`config.mk`:
```
export PLATFORM = asap7
export DESIGN_NAME = dr_fp_rx_sync
export DESIGN_NICKNAME = d
export VERILOG_FILES = /design/src/rtl/dr_pkg.sv /design/src/rtl/dr_fp_rx_sync_sync_ff.sv /design/src/rtl/dr_fp_rx_sync.sv
export SDC_FILE = /design/constraint.sdc
export NUM_CORES = 1
export LEC_CHECK = 0
export BUFFER_PORTS_ARGS = -buffer_cell BUFx2_ASAP7_75t_R
export CAP_MARGIN = 10
export CORE_MARGIN = 1.5
export CORE_UTILIZATION = 56
export CORNER = BC
export DETAILED_ROUTE_END_ITERATION = 6
export GPL_ROUTABILITY_DRIVEN = 1
export PLACE_DENSITY_LB_ADDON = 0.12
export SLEW_MARGIN = 10
export SYNTH_ARGS = -nofsm -noshare
export SYNTH_HDL_FRONTEND = slang
export SYNTH_HIERARCHICAL = 1
export SYNTH_MINIMUM_KEEP_SIZE = 0
export SYNTH_SLANG_ARGS = --single-unit
```
`constraint.sdc`:
```
# times in ps, capacitances in fF
create_clock -name clk -period 420 [get_ports clk]
set_input_delay 84 -clock clk [delete_from_list [all_inputs] [get_ports clk]]
set_output_delay 84 -clock clk [all_outputs]
set_load 1 [all_outputs]
```
`src/rtl/dr_pkg.sv`:
```
// Shared types and constants for the dual-rail four-phase receiver.
// A rail pair encodes one bit: 01 = false, 10 = true, 00 = NULL (spacer), 11 = illegal.
package dr_pkg;

    localparam int          RAIL_NUM = 2;
    localparam int          RAIL_T   = 1;
    localparam int          RAIL_F   = 0;
    localparam logic [1:0]  DR_NULL  = 2'b00;

    typedef logic [RAIL_NUM-1:0] dr_bit_t;

    typedef enum logic [0:0] {
        RX_IDLE = 1'b0,
        RX_ACK  = 1'b1
    } rx_state_t;

    // Both rails high cannot come from a well-behaved sender.
    function automatic logic pair_illegal(input dr_bit_t p);
        return (p[RAIL_T] == 1'b1) && (p[RAIL_F] == 1'b1);
    endfunction

endpackage

```
`src/rtl/dr_fp_rx_sync_sync_ff.sv`:
```
// N-flop synchroniser bringing one asynchronous level into the clk domain.
module sync_ff #(
    parameter int N = 2
) (
    input  logic clk,
    input  logic rst_n,
    input  logic d,
    output logic q
);

    logic [N-1:0] sh_r;

    // Shift chain; clears so that a level reappearing after reset is seen as a fresh rise.
    always_ff @(posedge clk or negedge rst_n) begin
        if (!rst_n) begin
            sh_r <= '0;
        end else begin
            sh_r <= {sh_r[N-2:0], d};
        end
    end

    assign q = sh_r[N-1];

endmodule

```
`src/rtl/dr_fp_rx_sync.sv`:
```
// Clocked sink for a four-phase dual-rail channel: detects completion and NULL, captures the word,
// returns the four-phase ack and presents the binary word on a valid/ready interface.
module dr_fp_rx_sync
    import dr_pkg::*;
#(
    parameter int WIDTH   = 32,
    parameter int SYNC_N  = 2,
    parameter int COUNT_W = 16
) (
    input  logic                 clk,
    input  logic                 rst_n,
    input  dr_bit_t [WIDTH-1:0]  in,
    output logic                 ack_o,
    output logic [WIDTH-1:0]     dout,
    output logic                 dout_valid,
    input  logic                 dout_ready,
    output logic                 err_o,
    output logic [COUNT_W-1:0]   words_o
);

    logic             det_valid_s;
    logic             det_null_s;
    logic             any_illegal_s;
    logic [WIDTH-1:0] bin_s;
    logic             all_valid_s;
    logic             all_null_s;

    rx_state_t        state_r;
    rx_state_t        state_next_s;
    logic             ack_r;
    logic             capture_s;
    logic             pop_s;
    logic [WIDTH-1:0] dout_r;
    logic             dout_valid_r;
    logic             err_r;
    logic [COUNT_W-1:0] words_r;

    // Completion / NULL detect on the raw asynchronous word.
    always_comb begin
        det_valid_s   = 1'b1;
        det_null_s    = 1'b1;
        any_illegal_s = 1'b0;
        bin_s         = '0;
        for (int i = 0; i < WIDTH; i++) begin
            if (in[i] == DR_NULL) begin
                det_valid_s = 1'b0;
            end else begin
                det_null_s = 1'b0;
            end
            any_illegal_s = any_illegal_s | pair_illegal(in[i]);
            bin_s[i]      = in[i][RAIL_T];
        end
    end

    sync_ff #(.N(SYNC_N)) u_sync_valid (
        .clk   (clk),
        .rst_n (rst_n),
        .d     (det_valid_s),
        .q     (all_valid_s)
    );

    sync_ff #(.N(SYNC_N)) u_sync_null (
        .clk   (clk),
        .rst_n (rst_n),
        .d     (det_null_s),
        .q     (all_null_s)
    );

    // State register; ack is registered from the next state so it leaves the block glitch-free.
    always_ff @(posedge clk or negedge rst_n) begin
        if (!rst_n) begin
            state_r <= RX_IDLE;
            ack_r   <= 1'b0;
        end else begin
            state_r <= state_next_s;
            ack_r   <= (state_next_s == RX_ACK);
        end
    end

    // Next-state logic; in stays untouched until the synchronised completion says it is stable.
    always_comb begin
        state_next_s = state_r;
        case (state_r)
            RX_IDLE: begin
                if (capture_s) begin
                    state_next_s = RX_ACK;
                end else begin
                    state_next_s = RX_IDLE;
                end
            end
            RX_ACK: begin
                if (all_null_s) begin
                    state_next_s = RX_IDLE;
                end else begin
                    state_next_s = RX_ACK;
                end
            end
            default: state_next_s = RX_IDLE;
        endcase
    end

    // FSM outputs: capture only with room downstream, otherwise the withheld ack stalls the sender.
    always_comb begin
        pop_s     = dout_valid_r & dout_ready;
        capture_s = 1'b0;
        case (state_r)
            RX_IDLE: capture_s = all_valid_s & (~dout_valid_r | dout_ready);
            RX_ACK:  capture_s = 1'b0;
            default: capture_s = 1'b0;
        endcase
    end

    // Output word register; a capture on the pop edge refills it so valid stays high.
    always_ff @(posedge clk or negedge rst_n) begin
        if (!rst_n) begin
            dout_r       <= '0;
            dout_valid_r <= 1'b0;
        end else if (capture_s && !any_illegal_s) begin
            dout_r       <= bin_s;
            dout_valid_r <= 1'b1;
        end else if (pop_s) begin
            dout_valid_r <= 1'b0;
        end else begin
            dout_valid_r <= dout_valid_r;
        end
    end

    // Sticky error for illegal pairs (the word is dropped but still acked) and delivered-word counter.
    always_ff @(posedge clk or negedge rst_n) begin
        if (!rst_n) begin
            err_r   <= 1'b0;
            words_r <= '0;
        end else begin
            if (capture_s && any_illegal_s) begin
                err_r <= 1'b1;
            end else begin
                err_r <= err_r;
            end
            if (pop_s) begin
                words_r <= words_r + COUNT_W'(1);
            end else begin
                words_r <= words_r;
            end
        end
    end

    assign ack_o      = ack_r;
    assign dout       = dout_r;
    assign dout_valid = dout_valid_r;
    assign err_o      = err_r;
    assign words_o    = words_r;

endmodule

```
==> metrics.md, run 1 <==
| Metric | Value |
|---|---|
| Outcome | completed |
| Post-Route Skew | ~4.3 ps |
| Async set-reset flop share out of synthesis | 1.00 |
| Hold WC Path Type | reg2reg |
| CP Data Arrival Time | 292 ps |
| Worst slew margin | 0.406 |
| Core footprint | roughly 77 sq um |
| Avg Cell Area, Syn | between 0.1 and 0.15 sq um |
| Min Tclk post-route | between 200 and 300 ps |
| Final setup vio count | 0 |
| Final Hold Fails | 0 |
| Hpwl dp | 926 microns |
| I/O pins | between 100 and 150 |
| CTS-repair resized insts | 0 |
| DRC viols | 0 |
| Critical Path Source Type | primary input |
| Crit Path Class | in2reg |
| Critical Path RT | roughly 460 ps |
| Slew at the pin with the worst max-slew slack | 190 ps |
| TritonRoute pass-1 iters | 3 |
| Largest net degree at the start of global routing | between 50 and 60 |
| Vias in the first global route | approximately 3600 |
| Final total power | between 200 and 300 uW |
| Fin. max-slew vios | 0 |
| Leakage | between 0.02 and 0.03 uW |
| Setup TNS | 0 ps |
| Vias per cell | approximately 7.3 |
| Synth Flop Type | DFFASRHQNx1 |
| Initial core utilization | 0.578 |
| Post-DRT Antenna Nets | 0 |
| Combinational Power Share | 0.211 |
| Net Sw Frac | 0.347 |
| Fill count | roughly 440 |
| Max Cap Viol | 0 |
| Global Route Usage Sum | 0.0993 |
| Placed cell count | 521 |
| Area growth from synthesis to layout | 27.9% |
| Final Cycle Share | 0.601 |
| Synth cell count leaders | DFFASRHQNx1 (55), INVx1 (53), AO21x1 (35) |
| Antenna fix cells | 0 |
| Die Height | 11.9 microns |
| Mapped Cells | between 300 and 400 |
| Die width | about 12 microns |
| RSZ-0062 raised after global routing | no |
| Yosys top cell by area | DFFASRHQNx1 |
| Sequential power share | 0.438 |
| Clk pwr share | 0.350 |
| Gp weighted congestion | 0.627 |
| DR iter-0 viols | between 100 and 150 |
| Clk Latency, worst-skew pair | 43 ps |
| Pwr/cell area | a little over 5000 mW/mm^2 |
| Yosys cell types | 24 |
| Synth top area cells | DFFASRHQNx1 (47%), AND5x1 (8.4%), AO21x1 (6.9%) |
| FF+latch area | roughly 21 sq um |
| # port buffers | 117 |
| # Post-CTS Setup Buffers | 0 |
| Highest Clock Rate | a little under 4000 MHz |
| P_sw | ~100 uW |
| Area of the multi-input gates | just under 20 sq um |
| Worst vdd ir | approximately 2.1 mV |
| CP endpoint kind | flop |
| DR WL/cell | between 2 and 2.5 microns |
| Nets | 531 |
| Clock root cell | BUFx2 |
| Routed vias | around 3800 |
| Share of cells above drive strength 1 | 0.361 |
| CTS tree | done |
| Cts bufs inserted | 5 |
| First-pass GRT wire length | around 1800 microns |
| Post-synth top area share | 0.471 |
| H-tree depth | 2 |
| Detailed Route WL | approximately 1200 microns |
| Sequential area share after synthesis | 0.471 |
| Internal | about 190 uW |
| Clock Tree Buf Depth | 2 |
| Grt total ovfl | 0 |
| CP Max Fanout | 31 |
| Clock transition at path regs | around 35 ps |
| Ys Warns | 34 |
| Mapped Area | around 44 sq um |
| Die area | 141 sq um |
| Most instantiated library cell after synthesis | DFFASRHQNx1 |
| Hold buffers post-CTS | 0 |
| Clock sinks | 55 |
| Core Rows | 32 |
| #FFs+latches synth | 55 |
| Cell Count, Final, Fillers Out | about 530 |
final cells by class:
| class | count | area share |
|---|---|---|
| clock buffers | 7 | 0.0119 |
| flip-flops and latches | 55 | 0.369 |
| multi-input cells | 173 | 0.345 |
| clock inverters | 1 | 0.00155 |
| inverters | 57 | 0.0461 |
| well taps | 64 | 0.0330 |
| repair buffers | 117 | 0.151 |
| tie cells | 55 | 0.0425 |
critical path, stage by stage:
cell and delay [ps]:
BUFx2 14, AO22x1 19, AO221x1 27, OR3x1 26, OR4x1 83, AO21x1 32
cells by family after synthesis:
| family | after synthesis | share of synthesized area |
|---|---|---|
| AO/OA/AOI/OAI | 70 | 0.176 |
| AND/OR/NAND/NOR | 89 | 0.214 |
| buffers and inverters | 72 | 0.0837 |
| flip-flops | 55 | 0.471 |
| other | 3 | 0.00297 |
| XOR/XNOR | 14 | 0.0511 |
per-stage QoR:
step | setup slack, ps | hold slack, ps | util | cell area (sq um)
after floorplan | 187 | 34.3 | - | 46.5
final | 167 | 32.3 | 0.739 | 56.6
after CTS | 170 | 32.6 | 0.739 | 56.6
after global routing | 164 | 33.2 | 0.739 | 56.6
after global placement | 127 | 34.5 | 0.729 | 55.8
after detailed placement | 125 | 34.9 | 0.729 | 55.8
layer usage:
metal | global-route usage | vias up | routed length [microns]
M4 | 0.0665 | 54 | 221
M3 | 0.183 | 358 | 510
M7 | 0 | - | 0
M2 | 0.214 | 2049 | 368
M5 | 0.0282 | 0 | 55
M1 | - | 1383 | -
M6 | 0 | 0 | 0
registers in the layout, indices dropped and copies added (netlist names):
signal             cells
u_sync_valid/sh_r      2
ack_o                  1
err_o                  1
dout                  32
u_sync_null/sh_r       2
dout_valid             1
words_o               16
placed cells by master, fill, tap and decap left out:
cell | netlist | layout
OAI21x1 | 2 | 2
XNOR2x2 | 13 | 13
BUFx2 | 15 | 123
DFFASRHQNx1 | 55 | 55
INVx3 | 4 | 4
AND4x1 | 4 | 4
BUFx12 | 0 | 1
OR5x1 | 10 | 10
OR4x1 | 18 | 18
OR2x2 | 7 | 7
NOR3x1 | 2 | 2
AO221x1 | 2 | 2
AND2x2 | 2 | 2
AO22x1 | 14 | 14
OA22x2 | 14 | 14
OR3x1 | 9 | 9
OA211x2 | 2 | 2
NAND2x1 | 1 | 1
OA21x2 | 1 | 1
AND5x1 | 32 | 32
NOR2x1 | 4 | 4
XNOR2x1 | 1 | 1
TIEHIx1 | 3 | 55
INVx4 | 0 | 1
AO21x1 | 35 | 35
INVx1 | 53 | 53
path summary, 6_finish.rpt:
kind / startpoint / to / slack [ps] / cells after the start
hold reg to reg: u_sync_null/sh_r[0]$_DFF_PN0_ / u_sync_null/sh_r[1]$_DFF_PN0_ / 32 / 1
setup / recovery: in[39] / dout[13]$_DFFE_PN0P_ / 167 / 6
max in group asynchronous: rst_n / dout[27]$_DFFE_PN0P_ / 310 / 1
min in group asynchronous: rst_n / words_o[8]$_DFFE_PN0P_ / 64 / 1
hold / removal: u_sync_null/sh_r[0]$_DFF_PN0_ / u_sync_null/sh_r[1]$_DFF_PN0_ / 32 / 1
setup reg to reg: dout_valid$_DFFE_PN0P_ / dout[6]$_DFFE_PN0P_ / 182 / 5
power groups by stage:
stage	sequential, uW	clock, uW	combinational (uW)
2_1_floorplan	130	0	30.4
3_3_place_gp	130	0	59.6
3_5_place_dp	130	0	60.0
4_1_cts	126	100	60.1
5_1_grt	127	105	63.6
6_report	126	101	61.0
Power figures use the tool's default switching activity.
==> run 2: changes to the inputs <==
--- a/config.mk
+++ b/config.mk
@@ -5,10 +5,11 @@
 export SDC_FILE = /design/constraint.sdc
 export NUM_CORES = 1
 export LEC_CHECK = 0
+export ABC_AREA = 1
 export BUFFER_PORTS_ARGS = -buffer_cell BUFx2_ASAP7_75t_R
 export CAP_MARGIN = 10
 export CORE_MARGIN = 1.5
-export CORE_UTILIZATION = 56
+export CORE_UTILIZATION = 49
 export CORNER = BC
 export DETAILED_ROUTE_END_ITERATION = 6
 export GPL_ROUTABILITY_DRIVEN = 1
==> constraint.sdc (replaced) <==
# times in ps, capacitances in fF
create_clock -name clk -period 210 [get_ports clk]
set_input_delay 42 -clock clk [delete_from_list [all_inputs] [get_ports clk]]
set_output_delay 42 -clock clk [all_outputs]
set_load 1 [all_outputs]
==> run 2 against run 1 <==
Effect of this change:
- power is 99% higher
- largest power group unchanged
- largest cell class is now multi-input combinational cells
- critical endpoint is now words_o[15]$_DFFE_PN0P_
- synthesized cell count is 37% higher
- cell area is 23% higher
- sequential share of layout area is 6.8 points lower
- routed wire length is 7.9% higher
- global-route usage is 1.9 points lower
- register-to-register slack worse by 160 ps
==> metrics.md, run 2 <==
| Metric | Value |
|---|---|
| Highest Clock Rate | about 5400 MHz |
| Combinational Power Share | 0.251 (was 0.211) |
| Antenna fix cells | 0 (unchanged) |
| Leading cell types in the layout, fill and taps excluded | BUFx2 (118), NOR2x1 (82), NAND2x1 (65) (was BUFx2 (123), DFFASRHQNx1 (55), TIEHIx1 (55)) |
| Clock sinks | 55 (unchanged) |
| Leakage | 0.0365 uW (was 0.0267 uW) |
| Reg2Reg Depth | 6 (was 5) |
| Hold buffers post-CTS | 0 (unchanged) |
| First-pass GRT wire length | 1980 microns (was 1780 microns) |
| Commonest non-fill, non-tap cell in the layout | BUFx2 (unchanged) |
| Post-synthesis compound-gate area fraction | 0.0954 (was 0.176) |
| Hpwl dp | 1060 microns (was 926 microns) |
| Placed cell count | 662 (was 521) |
| Setup TNS | 0 ps (unchanged) |
| Mapped Cells | 414 (was 303) |
| Sequential power share | 0.417 (was 0.438) |
| Fill count | 653 (was 443) |
| Fin. max-slew vios | 0 (unchanged) |
| FF-to-FF Start | words_o[1]$_DFFE_PN0P_ (was dout_valid$_DFFE_PN0P_) |
| Core footprint | 113 sq um (was 76.5 sq um) |
| Yosys cell types | 27 (was 24) |
| Crit-path leading delay family | simple AND/OR/NAND/NOR gates (unchanged) |
| Die width | 13.7 microns (was 11.9 microns) |
| Vias in the first global route | 3873 (was 3554) |
| Worst slew margin | 0.753 (was 0.406) |
| Async set-reset flop share out of synthesis | 1.00 (unchanged) |
| Sequential area share after synthesis | 0.370 (was 0.471) |
| CTS-repair resized insts | 0 (unchanged) |
| Slowest cell on the critical path | DFFASRHQNx1 (was OR4x1) |
| CP Data Arrival Time | 220 ps (was 292 ps) |
| Most instantiated library cell after synthesis | NOR2x1 (was DFFASRHQNx1) |
| Pwr/cell area | 8250 mW/mm^2 (was 5100 mW/mm^2) |
| Die Height | 13.7 microns (was 11.9 microns) |
| Synth Flop Type | DFFASRHQNx1 (unchanged) |
| Post-synth top area share | 0.370 (was 0.471) |
| Share of cells above drive strength 1 | 0.298 (was 0.361) |
| TritonRoute pass-1 iters | 3 (unchanged) |
| P_sw | 215 uW (was 100 uW) |
| Post-Route Skew | 2.73 ps (was 4.31 ps) |
| Vias per cell | 6.07 (was 7.27) |
| Ys Warns | 34 (unchanged) |
| #FFs+latches synth | 55 (unchanged) |
| # Post-CTS Setup Buffers | 0 (unchanged) |
| XOR/XNOR share of the synthesized area | 0.0256 (was 0.0511) |
| Clk Latency, worst-skew pair | 44 ps (was 43 ps) |
| Largest net degree at the start of global routing | 24 (was 56) |
| Mapped Area | 56.4 sq um (was 44.2 sq um) |
| Hold WC Path Type | in2async (was reg2reg) |
| CP Max Fanout | 5 (was 31) |
| Global Route Usage Sum | 0.0803 (was 0.0993) |
| Clk pwr share | 0.332 (was 0.350) |
| Max Cap Viol | 0 (unchanged) |
| Critical Path RT | 244 ps (was 459 ps) |
| Nets | 658 (was 531) |
| Outcome | completed (unchanged) |
| Die area | 188 sq um (was 141 sq um) |
| Core Rows | 39 (was 32) |
| Final Cycle Share | 0.883 |
| Worst path depth | 6 (unchanged) |
| Adder-cell area share of the yosys netlist | 0 (unchanged) |
| H-tree depth | 2 (unchanged) |
| Simple-Gate Fraction of Synth Area | 0.417 (was 0.214) |
| Post-DRT Antenna Nets | 0 (unchanged) |
| Internal | 358 uW (was 188 uW) |
| Clock Tree Buf Depth | 2 (unchanged) |
| Detailed Route WL | 1250 microns (was 1160 microns) |
| Critical Path Source Type | flop (was primary input) |
| Cell Count, Final, Fillers Out | 669 (was 529) |
| Area growth from synthesis to layout | 23.2% (was 27.9%) |
| Final Hold Fails | 0 (unchanged) |
| # port buffers | 117 (unchanged) |
| Net Sw Frac | 0.375 (was 0.347) |
| Initial core utilization | 0.501 (was 0.578) |
| Reg-to-Reg End | words_o[15]$_DFFE_PN0P_ (was dout[6]$_DFFE_PN0P_) |
| DR iter-0 viols | 52 (was 137) |
| Worst hold slack | 5.81 ps (was 32.3 ps) |
| CP Buf/Inv Count | 0 (was 1) |
| Max FFs per register | 32 (unchanged) |
| Clock root cell | BUFx4 (was BUFx2) |
| Grt total ovfl | 0 (unchanged) |
| CP endpoint kind | flop (unchanged) |
| Cts bufs inserted | 5 (unchanged) |
| DR WL/cell | 1.86 microns (was 2.18 microns) |
| CTS tree | done (unchanged) |
| Worst vdd ir | 4.06 mV (was 2.08 mV) |
| Min Tclk post-route | ~190 ps |
| Final setup vio count | 0 (unchanged) |
| End point of the critical path | words_o[15]$_DFFE_PN0P_ (was dout[13]$_DFFE_PN0P_) |
| Setup crit start | words_o[1]$_DFFE_PN0P_ (was in[39]) |
| Yosys top cell by area | DFFASRHQNx1 (unchanged) |
| Crit Path Class | reg2reg (was in2reg) |
| Most frequent CP cell | NOR2x1 |
| Routed vias | 4062 (was 3844) |
| Avg Cell Area, Syn | 0.136 sq um (was 0.146 sq um) |
| Reg-to-reg setup timing slack | 24 ps (was 182 ps) |
| Clock transition at path regs | 21 ps (was 35 ps) |
| Synth cell count leaders | NOR2x1 (82), NAND2x1 (65), INVx1 (56) (was DFFASRHQNx1 (55), INVx1 (53), AO21x1 (35)) |
| Gp weighted congestion | 0.549 (was 0.627) |
| Synth top area cells | DFFASRHQNx1 (37%), NOR2x1 (13%), NAND2x1 (10%) (was DFFASRHQNx1 (47%), AND5x1 (8.4%), AO21x1 (6.9%)) |
| Largest family of logic cells by synthesized area | simple AND/OR/NAND/NOR gates (unchanged) |
| Slew at the pin with the worst max-slew slack | 78.9 ps (was 190 ps) |
| DRC viols | 0 (unchanged) |
| Critical-path cell list | NOR2x1, NAND3x2, NOR3x1, NAND2x2, NOR2x1, XOR2x2 (was BUFx2, AO22x1, AO221x1, OR3x1, OR4x1, AO21x1) |
| Largest stage delay on the critical path | 52 ps (was 83 ps) |
| I/O pins | 118 (unchanged) |
| RSZ-0062 raised after global routing | no (unchanged) |
==> run 2: changes by cell type in the layout (fill, tap and decap cells not counted), sizes merged, moves of 14 or more <==
cell / change
AO21: -31
AO22: -14
NAND2: +66
OA22: -14
XNOR2: -14
AOI21: +35
AND5: -32
NOR3: +31
NOR2: +88
==> run 2: cell type report <==
class,count,area (sq um),share of cell area
multi-input combinational,282,30.3,0.436
sequential,55,20.8,0.300
timing repair buffer,131,10.2,0.146
inverter,61,2.80,0.0403
tie,55,2.41,0.0346
tap,78,2.27,0.0327
clock buffer,6,0.583,0.00840
clock inverter,1,0.0729,0.00105
==> run 2: metrics by stage <==
step	area (sq um)	util	total power (uW)	setup slack, ps
floorplan	58.7	-	318	23.4
global placement	68.8	0.611	390	13.2
detailed placement	68.8	0.611	391	11.0
CTS	69.5	0.617	576	24.0
global route	69.5	0.617	595	16.7
finish	69.5	0.617	573	24.5
==> run 2: worst min path at each step <==
stage                                                 to  slack, ps  depth (start not counted)
after floorplan                          ack_o$_DFF_PN0_         25                          0
after global placement     u_sync_null/sh_r[1]$_DFF_PN0_         35                          1
after detailed placement  u_sync_valid/sh_r[1]$_DFF_PN0_         35                          1
after CTS                            dout[1]$_DFFE_PN0P_          6                          1
after global routing                 dout[1]$_DFFE_PN0P_          5                          1
final                                dout[1]$_DFFE_PN0P_          6                          1
==> run 2: metal layers <==
layer / vias to the layer above / routed length [microns] / global-route usage
M4: 69 / 134 / 0.0336
M1: 1592 / - / -
M7: - / 0 / 0
M6: 0 / 0 / 0
M2: 2146 / 448 / 0.171
M3: 255 / 598 / 0.159
M5: 0 / 64 / 0.0294
==> run 2: cell families after synthesis <==
family / Yosys count
buffers and inverters: 74
AND/OR/NAND/NOR: 227
other: 3
XOR/XNOR: 9
flip-flops: 55
AO/OA/AOI/OAI: 46
==> run 2: power groups by stage <==
stage | clock network [uW] | logic (uW) | registers, uW
global placement | 0 | 143 | 247
detailed placement | 0 | 144 | 247
CTS | 193 | 144 | 239
global route | 204 | 151 | 239
floorplan | 0 | 70.7 | 247
finish | 190 | 144 | 239
